==> src/rtl/uart_sched_pkg.sv <==
// ----------------------------------------------------------------------------
// uart_sched_pkg
// Shared types and constants for the UART word scheduler slice.
//   sched_state_t      : scheduler FSM states (IDLE, SEND, WAIT, TERM)
//   TERM_BYTE          : byte appended after every word when the terminator
//                        build option (UART_SCHED_TERM_EN) is enabled
//   DEFAULT_FRAME_BITS : start + 8 data + stop
//   clog2_min1()       : index width helper that never returns 0
// ----------------------------------------------------------------------------
package uart_sched_pkg;

    typedef enum logic [1:0] {
        IDLE = 2'd0,
        SEND = 2'd1,
        WAIT = 2'd2,
        TERM = 2'd3
    } sched_state_t;

    localparam logic [7:0] TERM_BYTE          = 8'h0A;
    localparam int         DEFAULT_FRAME_BITS = 10;

    // Width of an index into n items; a single item still gets a 1-bit field.
    function automatic int clog2_min1(input int n);
        return (n > 1) ? $clog2(n) : 1;
    endfunction

endpackage

==> src/rtl/rr_arbiter.sv <==
// ----------------------------------------------------------------------------
// rr_arbiter
// Purely combinational round-robin arbiter. The winner is the first asserted
// request found searching upward from last+1, wrapping modulo N. The caller
// owns the pointer register.
// Ports:
//   req     [N-1:0]  : request vector
//   last    [IW-1:0] : index of the previous winner
//   gnt     [N-1:0]  : one-hot grant (all zero when no request)
//   gnt_idx [IW-1:0] : index of the granted requester (0 when no request)
// ----------------------------------------------------------------------------
module rr_arbiter
    import uart_sched_pkg::*;
#(
    parameter  int N  = 2,
    localparam int IW = clog2_min1(N)
) (
    input  logic [N-1:0]  req,
    input  logic [IW-1:0] last,
    output logic [N-1:0]  gnt,
    output logic [IW-1:0] gnt_idx
);

    always_comb begin
        int   cand;
        logic found;
        gnt     = '0;
        gnt_idx = '0;
        found   = 1'b0;
        cand    = 0;
        // Offsets 1..N visit every requester once, ending at 'last' itself.
        for (int k = 1; k <= N; k++) begin
            cand = (int'(last) + k) % N;
            if (!found && req[IW'(cand)]) begin
                found            = 1'b1;
                gnt[IW'(cand)]   = 1'b1;
                gnt_idx          = IW'(cand);
            end
        end
    end

endmodule

==> src/rtl/uart_word_scheduler.sv <==
// ----------------------------------------------------------------------------
// uart_word_scheduler
// Shares one UART transmitter between several word producers. A round-robin
// arbiter picks one valid requester while idle; the accepted word is sent
// most significant byte first, one transmitter frame per byte, paced by an
// internal frame timer of CLKS_PER_BIT*FRAME_BITS cycles.
//
// Build option: define UART_SCHED_TERM_EN to append TERM_BYTE (0x0A) as an
// extra frame after the last data byte of every word.
//
// Ports:
//   clk          : clock, rising edge
//   i_reset_n    : asynchronous active-low reset (aborts any word in flight)
//   i_req_valid  : per-requester valid
//   i_req_data   : requester r word at [r*WORD_BYTES*8 +: WORD_BYTES*8]
//   o_req_ready  : one-hot accept, combinational, only while idle
//   o_start_uart : one-cycle pulse to the transmitter start input
//   o_uart_data  : registered byte to the transmitter, held between pulses
//   o_busy       : high whenever a word is in flight
//   o_grant_id   : requester whose word is in flight
// ----------------------------------------------------------------------------
module uart_word_scheduler
    import uart_sched_pkg::*;
#(
    parameter  int NUM_REQ      = 2,
    parameter  int WORD_BYTES   = 4,
    parameter  int CLKS_PER_BIT = 868,
    parameter  int FRAME_BITS   = DEFAULT_FRAME_BITS,
    localparam int ID_W         = clog2_min1(NUM_REQ),
    localparam int WORD_W       = WORD_BYTES * 8
) (
    input  logic                      clk,
    input  logic                      i_reset_n,
    input  logic [NUM_REQ-1:0]        i_req_valid,
    input  logic [NUM_REQ*WORD_W-1:0] i_req_data,
    output logic [NUM_REQ-1:0]        o_req_ready,
    output logic                      o_start_uart,
    output logic [7:0]                o_uart_data,
    output logic                      o_busy,
    output logic [ID_W-1:0]           o_grant_id
);

    localparam int FRAME_CLKS = CLKS_PER_BIT * FRAME_BITS;
    localparam int TMR_W      = clog2_min1(FRAME_CLKS);
    localparam int BI_W       = clog2_min1(WORD_BYTES);

    localparam logic [TMR_W-1:0] TMR_RELOAD = TMR_W'(FRAME_CLKS - 1);
    localparam logic [BI_W-1:0]  LAST_BYTE  = BI_W'(WORD_BYTES - 1);

    sched_state_t      state;
    sched_state_t      next_state;
    logic [ID_W-1:0]   last_q;
    logic [TMR_W-1:0]  timer_q;
    logic [BI_W-1:0]   byte_idx_q;
    logic [WORD_W-1:0] word_q;
    logic [NUM_REQ-1:0] arb_gnt;
    logic [ID_W-1:0]   arb_idx;
    logic              accept;
    logic              timer_done;
    logic              load_frame;
    logic [7:0]        next_byte;
`ifdef UART_SCHED_TERM_EN
    logic              term_sent_q;
`endif

    rr_arbiter #(
        .N (NUM_REQ)
    ) u_arb (
        .req     (i_req_valid),
        .last    (last_q),
        .gnt     (arb_gnt),
        .gnt_idx (arb_idx)
    );

    assign accept     = (state == IDLE) && (|i_req_valid);
    assign timer_done = (timer_q == '0);
    // Every entry into a frame-emitting state reloads the timer and the byte.
    assign load_frame = (next_state == SEND) || (next_state == TERM);

    // State register
    always_ff @(posedge clk or negedge i_reset_n) begin
        if (!i_reset_n) begin
            state <= IDLE;
        end else begin
            state <= next_state;
        end
    end

    // Next-state logic
    always_comb begin
        next_state = state;
        case (state)
            IDLE: begin
                if (|i_req_valid) next_state = SEND;
            end
            SEND: next_state = WAIT;
            WAIT: begin
                if (timer_done) begin
                    if (byte_idx_q != LAST_BYTE) next_state = SEND;
`ifdef UART_SCHED_TERM_EN
                    else if (!term_sent_q)       next_state = TERM;
`endif
                    else                         next_state = IDLE;
                end
            end
`ifdef UART_SCHED_TERM_EN
            TERM: next_state = WAIT;
`endif
            default: next_state = IDLE;
        endcase
    end

    // Byte to present with the next start pulse. From IDLE it comes straight
    // off the winner's input bus because the word register is loaded on the
    // same edge.
    always_comb begin
        int nb;
        next_byte = '0;
        nb        = 0;
        if (state == IDLE) begin
            next_byte = i_req_data[int'(arb_idx)*WORD_W + (WORD_W-8) +: 8];
        end else if (next_state == SEND) begin
            nb = int'(byte_idx_q) + 1;
            if (nb > WORD_BYTES - 1) nb = WORD_BYTES - 1;
            next_byte = word_q[(WORD_BYTES-1-nb)*8 +: 8];
        end
`ifdef UART_SCHED_TERM_EN
        else if (next_state == TERM) begin
            next_byte = TERM_BYTE;
        end
`endif
    end

    // Control and datapath registers that must clear on reset
    always_ff @(posedge clk or negedge i_reset_n) begin
        if (!i_reset_n) begin
            last_q      <= ID_W'(NUM_REQ - 1);
            o_grant_id  <= '0;
            byte_idx_q  <= '0;
            timer_q     <= '0;
            o_uart_data <= '0;
`ifdef UART_SCHED_TERM_EN
            term_sent_q <= 1'b0;
`endif
        end else begin
            if (accept) begin
                last_q      <= arb_idx;
                o_grant_id  <= arb_idx;
                byte_idx_q  <= '0;
`ifdef UART_SCHED_TERM_EN
                term_sent_q <= 1'b0;
`endif
            end else if ((state == WAIT) && (next_state == SEND)) begin
                byte_idx_q <= byte_idx_q + BI_W'(1);
            end

`ifdef UART_SCHED_TERM_EN
            if (state == TERM) term_sent_q <= 1'b1;
`endif

            // Timer counts through the emitting cycle itself, so consecutive
            // start pulses are exactly FRAME_CLKS apart.
            if (load_frame) begin
                timer_q     <= TMR_RELOAD;
                o_uart_data <= next_byte;
            end else if (!timer_done) begin
                timer_q <= timer_q - TMR_W'(1);
            end
        end
    end

    // Word capture; content is only meaningful after an accept
    always_ff @(posedge clk) begin
        if (accept) begin
            word_q <= i_req_data[int'(arb_idx)*WORD_W +: WORD_W];
        end
    end

    // Output logic
    always_comb begin
        o_start_uart = (state == SEND) || (state == TERM);
        o_busy       = (state != IDLE);
        o_req_ready  = '0;
        // Gated by reset so ready stays low while reset is held.
        if ((state == IDLE) && i_reset_n) o_req_ready = arb_gnt;
    end

endmodule

==> config.mk <==
export PLATFORM = asap7
export DESIGN_NAME = uart_word_scheduler
export DESIGN_NICKNAME = d
export VERILOG_FILES = /design/src/rtl/uart_sched_pkg.sv /design/src/rtl/rr_arbiter.sv /design/src/rtl/uart_word_scheduler.sv
export SDC_FILE = /design/constraint.sdc
export NUM_CORES = 1
export LEC_CHECK = 0
export ABC_AREA = 1
export BUFFER_PORTS_ARGS = -buffer_cell BUFx4_ASAP7_75t_R
export CAP_MARGIN = 20
export CORE_MARGIN = 1.5
export CORE_UTILIZATION = 49
export CORNER = BC
export DETAILED_ROUTE_END_ITERATION = 16
export PLACE_DENSITY = 0.88
export SLEW_MARGIN = 20
export SYNTH_ARGS = -nofsm -noshare
export SYNTH_HDL_FRONTEND = slang
export SYNTH_HIERARCHICAL = 1
export SYNTH_MINIMUM_KEEP_SIZE = 0
export SYNTH_SLANG_ARGS = --single-unit
==> constraint.sdc <==
# times in ps, capacitances in fF
create_clock -name clk -period 190 [get_ports clk]
set_clock_uncertainty 20 [all_clocks]
set_input_delay 0 -clock clk [delete_from_list [all_inputs] [get_ports clk]]
set_output_delay 0 -clock clk [all_outputs]
set_load 2 [all_outputs]
==> impl_metrics.ini, run 1 <==
[yosys]
synthArstFlopShare = 0.538
synth_area_leaders = DFFASRHQNx1, DFFHQNx1, AO21x1, NOR2x1, AND2x2
synthCells = 344
synthTopCellsByCount = AO21x1, NOR2x1, AND2x2
synth_seq_cells = 52
synth.most_common_cell = AO21x1
synth_cell_types = 28
yosysWarnings = 33
synth_area_leader_cell = DFFASRHQNx1
netlist_area_um2 = 44.2
ys_seq_area_frac = 0.399
syn_area_per_cell_um2 = 0.128
netlist.area_leader.share = 0.240
synth_flop_cell = DFFASRHQNx1

[final_layout]
fill_cells = 271
num_antenna_cells = 0
stdcell_count = 734
stdcell_area_um2 = 73.0
final_layout_size_suffix_gt1_frac = 0.565
final_net_count = 733
utilization = 0.842
syn2layout_area_growth_pct = 65.3

[critical_path]
cp_max_fo = 12
required_ps = 200
crit_type = reg2reg
start_kind = register
cp.arrival_ps = 212
endpoint_kind = register
ff2ff_path_depth = 8

[worst_hold_path]
hold_class = in2reg
min_path_cells = 6

[timing]
fmax_ghz = 4.94
fin_crit_sh = 1.07
rsz0062_at_grt = yes
hold_viol_final = 2
setup_slack_ps = -12.4
slew_headroom = 0.712
worstMarginPinSlew_ps = 92.2
setup_violations = 27
hold_slack_ps = -0.967
slew_viol_final = 0
finalCriticalPeriod_ps = 202

[floorplan]
die_h_um = 12.5
io_pins = 81
design.die.area_um2 = 156
core_um2 = 86.8
initial_utilization = 0.509
die_x_um = 12.5
rows = 34

[detailed_routing]
drt_drc_violations_left = 0
post_drt_wl_per_cell_um = 2.19
wirelength_mm = 1.61
vias = 4660
drt-initial-drc-count = 87
first_pass_iters = 4
ant_nets = 0
viasPerCell = 6.35

[placed_design]
gp_congestion = 0.534
place_area_um2 = 58.0
io_buffers = 79
dp_hpwl_um = 751
post-place-cells = 538

[clock_tree]
insertion_delay_ps = 46
cts_buffers = 5
cts-root-buf = BUFx2
cts_tree = done
path_clk_slew_ps = 41
cts_buffer_depth = 2
cts_max_level = 2
cts_sinks = 52

[global_route]
grt_pass1_wl_mm = 1.88
grt-ovfl-total = 0
grt_use_total = 0.0961
grt_max_degree = 30
grt_pass1_vias = 4055

[job]
cap_violations = 0

[pwr]
powerDensity_mw_per_mm2 = 32900
p_leak_nw = 43.6
ir_drop_v = 0.00955

[run_status]
violations = negative hold slack, negative setup slack
outcome = finished with violations
[metal layers]
metal	wire, µm	GRT usage	vias up
M7	0	0	-
M4	190	0.0323	105
M5	139	0.0362	0
M1	-	-	1717
M3	857	0.227	420
M2	419	0.167	2418
M6	0	0	0
[path summary, 6_finish.rpt]
path                                       end  slack [ps]          start
worst min-delay path                 word_q[6]          -1  i_req_data[6]
worst max-delay path            o_uart_data[0]         -12    timer_q[10]
worst min register to register     timer_q[13]          19    timer_q[13]
min in group asynchronous             state[0]          11      i_reset_n
max in group asynchronous               last_q          96      i_reset_n
worst max register to register  o_uart_data[0]         -12    timer_q[10]
[area by class of cell]
cell class,instances,area [µm²],area share
multi-input cells,235,23.6,0.323
clock buffers,6,0.481,0.00659
well taps,68,1.98,0.0272
repair buffers,304,26.1,0.358
tie cells,29,1.27,0.0174
inverters,38,1.79,0.0246
flip-flops and latches,52,17.6,0.241
clock inverters,2,0.146,0.00200
[logic make-up (layout without fill, tap and decap cells)]
kind of cell | Yosys count | in the layout | synth area share
AOI/OAI and AO/OA | 102 | 102 | 0.245
xor gates and xnor gates | 6 | 6 | 0.0218
buffers and inverters | 55 | 350 | 0.0693
DFF | 52 | 52 | 0.399
other | 2 | 29 | 0.00198
and+or+nand+nor | 127 | 127 | 0.263
[sequential cells by signal, summed over array words and instances, names as in the netlist]
register / cells
o_grant_id: 1
byte_idx_q: 2
last_q: 1
word_q: 24
state: 2
timer_q: 14
o_uart_data: 8
[power by group]
part           internal [mW]  leakage [nW]  switching (mW)
registers              0.657          6.95           0.125
clock network         0.0545         0.402           0.142
logic                  0.738          36.3           0.688
[worst max-delay path, stage by stage (launching register included)]
cell	delay, ps
DFFASRHQNx1	50
NAND2x1	17
NOR2x1	14
NAND2x1	16
NOR2x2	16
AOI21x1	14
BUFx6f	19
NAND2x1	11
OAI21x1	8
[timing repair]
action | in CTS | in global routing
setup endpoints to repair | 25 | 39
resized for setup | 2 | 10
pin swaps | 1 | 1
hold endpoints to repair | 64 | 31
cloned | 0 | 1
hold buffers | 112 | 65
setup buffers | 7 | 3
[per-stage QoR]
| stage | setup slack [ps] | setup TNS [ps] | power (mW) | hold slack (ps) |
|---|---|---|---|---|
| 6_report | -12.4 | -147 | 2.41 | -0.967 |
| 5_1_grt | -17.8 | -302 | 2.46 | -1.57 |
| 4_1_cts | -6.75 | -81.2 | 2.24 | -23.4 |
| 3_5_place_dp | -5.22 | -63.7 | 1.97 | -9.39 |
| 3_3_place_gp | -0.683 | -1.54 | 1.95 | -9.93 |
| 2_1_floorplan | -14.0 | -283 | 1.65 | -45.8 |
[placed cells by master, fill, tap and decap left out, types with 2 or more instances in the layout]
master	count
AOI211x1	16
INVx1	31
NOR2x1	42
DFFASRHQNx1	28
BUFx12f	2
BUFx2	182
DFFHQNx1	24
OR2x2	2
AND2x2	38
INVx4	2
XNOR2x2	2
NAND2x1	27
OA211x2	2
AND3x1	6
AOI21x1	6
NAND2x2	3
BUFx4	80
TIEHIx1	28
NOR2x2	4
BUFx3	35
OAI21x1	10
AO21x1	68
BUFx4f	2
AND2x4	2
INVx2	7
XOR2x2	4
BUFx6f	8
Note: power is estimated with default switching activity, not from simulation.
==> inputs of run 2 (changes only) <==
CORE_ASPECT_RATIO = 0.6   (was default)
CORE_UTILIZATION = 55   (was 49)
PLACE_DENSITY = 0.93   (was 0.88)
clock period = 230 ps   (was 190 ps; I/O delays follow)
==> run 2 against run 1 <==
Against the previous run: the run ends with negative hold slack unresolved; worst setup slack better by 13 ps; flip-flop and latch count unchanged; first-iteration DRC count up 6.9%; die area down 7.2%; global-route usage up 0.47 points; routed wire length down 17%; sequential power down 17%; utilization up 0.54 points; combinational power down 20%; non-clock buffer count down 70; clock power down 11%; critical endpoint is now o_uart_data[2]; largest power group unchanged; highest routed layer unchanged.
==> impl_metrics.ini, run 2 (synthesis results as in run 1) <==
[run_status]
outcome = finished with violations
violations = negative hold slack

[placed_design]
io_buffers = 79
gp_congestion = 0.588
dp_hpwl_um = 749
dp_slack_ps = 10.0

[clock_tree]
cts_max_level = 2
insertion_delay_ps = 45
cts_tree = done
cts_buffers = 5
cts_sinks = 52
cts-root-buf = BUFx4
path_clk_slew_ps = 23
cts_buffer_depth = 2

[detailed_routing]
m2Wirelength_um = 404
viasPerCell = 6.45
ant_nets = 0
first_pass_iters = 3
highest_layer = M5
wl_m4_um = 195
drt_drc_violations_left = 0
wirelength_mm = 1.33
drt-initial-drc-count = 93
post_drt_wl_per_cell_um = 2.07
vias = 4166
wl_m3_um = 687

[critical_path]
path_common_cell = NAND2x1
slowest_delay_ps = 49
start_kind = register
r2r_slack_ps = 0.9
crit_type = reg2reg
cp_max_fo = 20
cp.arrival_ps = 240
endpoint_kind = register
ff2ff_path_depth = 8
crit_chain = NAND2x1, NOR2x1, NAND2x1, NOR2x2, AOI21x1, BUFx10, NAND2x1, OAI21x1
crit_slowest_cell = DFFASRHQNx1
reg2reg_to = o_uart_data[2]
critical_path_buf_inv_count = 1
path_delay_family = simple AND/OR/NAND/NOR gates
reg2reg_from = timer_q[10]
required_ps = 241

[timing]
fmax_ghz = 4.37
hold_slack_ps = -1.69
setup_violations = 0
fin_crit_sh = 0.996
slew_viol_final = 0
slew_headroom = 0.698
setup_slack_ps = 0.937
worstMarginPinSlew_ps = 96.6
hold_viol_final = 7
finalCriticalPeriod_ps = 229

[floorplan]
die_x_um = 14.6
initial_utilization = 0.567
design.die.area_um2 = 145
rows = 25
die_h_um = 9.94
io_pins = 81
core_um2 = 78.0

[final_layout]
final_cell_mix = BUFx2, BUFx4, AO21x1
layout_commonest_cell = BUFx2
fill_cells = 261
utilization = 0.847
top_register = word_q
num_antenna_cells = 0
final_layout_size_suffix_gt1_frac = 0.503
final_net_count = 663
syn2layout_area_growth_pct = 49.6
reg_top3 = word_q x24, timer_q x14, o_uart_data x8
largest_register_ffs = 24

[global_route]
grt_max_degree = 49
grt_use_total = 0.101
grt_pass1_vias = 3837
grt_pass1_wl_mm = 1.87
grt-ovfl-total = 0

[pwr]
powerDensity_mw_per_mm2 = 29800
total_power_mw = 1.97
p_leak_nw = 37.4
ir_drop_v = 0.0108

[job]
cap_violations = 0

[worst_hold_path]
hold_class = in2async
-- run 2: cell types whose count changed in the layout (fill, tap and decap cells not counted), moves of 4 or more --
cell and change:
BUFx2 -42, BUFx3 -24, BUFx6f -5, BUFx4 +4, INVx1 +4, INVx2 -4
-- run 2: worst register-to-register path, stage delays in order, from the launching register on --
cell and delay (ps):
DFFASRHQNx1 49, NAND2x1 24, NOR2x1 20, NAND2x1 21, NOR2x2 20, AOI21x1 14
BUFx10 25, NAND2x1 16, OAI21x1 7
-- run 2: report_power, final --
group          internal (mW)  switching, mW
Clock                 0.0590          0.116
Sequential             0.543          0.105
Combinational          0.605          0.546
-- run 2: metal layers --
| metal | track usage | vias to the layer above |
|---|---|---|
| M1 | - | 1577 |
| M2 | 0.209 | 2139 |
| M3 | 0.212 | 398 |
| M4 | 0.0386 | 52 |
| M5 | 0.0294 | 0 |
| M6 | 0 | 0 |
| M7 | 0 | - |
-- run 2: repair_timing --
item / CTS / global route
hold buffers: 102 / 38
setup buffers: 0 / 6
setup endpoints to repair: 0 / 17
resized for setup: 0 / 2
hold endpoints to repair: 64 / 16
-- run 2: stage by stage --
step | instance area [µm²] | cells | setup TNS, ps
2_1_floorplan | 45.4 | 371 | 0
3_3_place_gp | 54.6 | 492 | 0
3_5_place_dp | 54.6 | 492 | 0
4_1_cts | 62.7 | 602 | 0
5_1_grt | 66.1 | 646 | -3.49
6_report | 66.1 | 646 | 0
-- run 2: how the worst max path moves through the flow --
stage	startpoint	end	slack, ps	cells past startpoint
after global routing	timer_q[2]	o_uart_data[2]	-2	8
after global placement	timer_q[1]	timer_q[0]	15	7
after detailed placement	timer_q[1]	timer_q[0]	10	7
final	timer_q[10]	o_uart_data[2]	0.9	8
after CTS	timer_q[1]	timer_q[12]	7	7
after floorplan	timer_q[9]	timer_q[9]	19	8
-- run 2: cell type report --
type,count,area (µm²),area share
clock buffer,5,0.510,0.00772
clock inverter,3,0.204,0.00309
inverter,38,1.74,0.0263
tie,29,1.27,0.0192
tap,50,1.46,0.0221
multi-input combinational,235,23.4,0.355
timing repair buffer,234,19.9,0.301
sequential,52,17.6,0.266
==> inputs of run 3 (changes only) <==
PLACE_DENSITY = default   (was 0.93)
PLACE_DENSITY_LB_ADDON = 0.15   (was default)
==> run 3 against run 2 <==
Against the previous run: the run now ends clean; final area decreased by 0.37%; sequential power decreased by 0.8%; routed wire length decreased by 17%.
==> impl_metrics.ini, run 3 (synthesis results as in run 1) <==
[detailed_routing]
first_pass_iters = 2
drt-initial-drc-count = 102
drt_drc_violations_left = 0
post_drt_wl_per_cell_um = 1.72
ant_nets = 0
viasPerCell = 6.07
wirelength_mm = 1.11
vias = 3889

[final_layout]
final_layout_size_suffix_gt1_frac = 0.499
syn2layout_area_growth_pct = 49.0
utilization = 0.844
fill_cells = 338
largest_register_ffs = 24
final_cell_mix = BUFx2, BUFx4, AO21x1
stdcell_area_um2 = 65.8
final_net_count = 658
reg_top3 = word_q x24, timer_q x14, o_uart_data x8
num_antenna_cells = 0
stdcell_count = 641
top_register = word_q
layout_commonest_cell = BUFx2

[floorplan]
design.die.area_um2 = 145
io_pins = 81
core_um2 = 78.0
initial_utilization = 0.567
rows = 25
die_h_um = 9.94
die_x_um = 14.6

[timing]
hold_viol_final = 0
setup_violations = 0
finalCriticalPeriod_ps = 224
fmax_ghz = 4.47
fin_crit_sh = 0.973
slew_headroom = 0.690
hold_slack_ps = 0.313
setup_slack_ps = 6.10
slew_viol_final = 0
fin_tns_setup_ps = 0
worstMarginPinSlew_ps = 99.2

[placed_design]
place_area_um2 = 54.8
dp_slack_ps = 26.6
dp_hpwl_um = 705
io_buffers = 79
gp_congestion = 0.550
post-place-cells = 495

[critical_path]
cp.arrival_ps = 248
start_kind = register
crit_type = reg2reg
required_ps = 254
endpoint_kind = register
cp_max_fo = 50

[run_status]
outcome = completed

[global_route]
grt-ovfl-total = 0
grt_max_degree = 51
grt_pass1_wl_mm = 1.65
grt_pass1_vias = 3561
grt_use_total = 0.0888

[job]
cap_violations = 0

[clock_tree]
cts_buffer_depth = 2
cts_sinks = 52
path_clk_slew_ps = 22
cts_buffers = 5
cts_max_level = 2
cts-root-buf = BUFx4
insertion_delay_ps = 45
cts_tree = done
cts_setup_buffers = 0

[pwr]
ir_drop_v = 0.00837
powerDensity_mw_per_mm2 = 29800
total_power_mw = 1.96
p_leak_nw = 37.4

[worst_hold_path]
hold_class = in2async
run 3: cell type report:
| class | instances | area [µm²] | area share |
|---|---|---|---|
| tap | 50 | 1.46 | 0.0221 |
| inverter | 38 | 1.74 | 0.0264 |
| tie | 29 | 1.27 | 0.0193 |
| sequential | 52 | 17.6 | 0.267 |
| clock buffer | 8 | 0.933 | 0.0142 |
| multi-input combinational | 235 | 23.4 | 0.356 |
| timing repair buffer | 229 | 19.4 | 0.295 |
run 3: power breakdown:
| part | internal [mW] | switching [mW] | total (mW) |
|---|---|---|---|
| Clock | 0.100 | 0.108 | 0.208 |
| Sequential | 0.543 | 0.0989 | 0.642 |
| Combinational | 0.594 | 0.516 | 1.11 |
| Total | 1.24 | 0.723 | 1.96 |
run 3: worst paths after layout:
kind | startpoint | end | slack (ps) | cells after the start
setup reg to reg | state[0] | word_q[22] | 6 | 6
min in group clk | i_req_data[43] | word_q[11] | 0.4 | 6
max in group asynchronous | i_reset_n | last_q | 139 | 5
hold / removal | i_reset_n | o_uart_data[0] | 0.3 | 5
hold reg to reg | timer_q[13] | timer_q[13] | 19 | 1
setup / recovery | state[0] | word_q[22] | 6 | 6
run 3: what timing repair did:
action	CTS	global route
hold buffers	104	34
setup endpoints to repair	0	1
resized for setup	0	1
hold endpoints to repair	62	11
run 3: worst max-delay path, cell delays in order, from the launching register on:
cell,delay [ps]
DFFASRHQNx1,52
AND2x2,30
AND2x2,24
BUFx6f,25
NOR2x1,15
AO21x1,18
BUFx2,14
run 3: layer usage:
metal,up-vias,wire [µm],GRT usage
M4,49,121,0.0293
M1,1567,-,-
M5,0,51,0.0349
M3,251,520,0.164
M6,0,0,0
M2,2022,411,0.207
M7,-,0,0
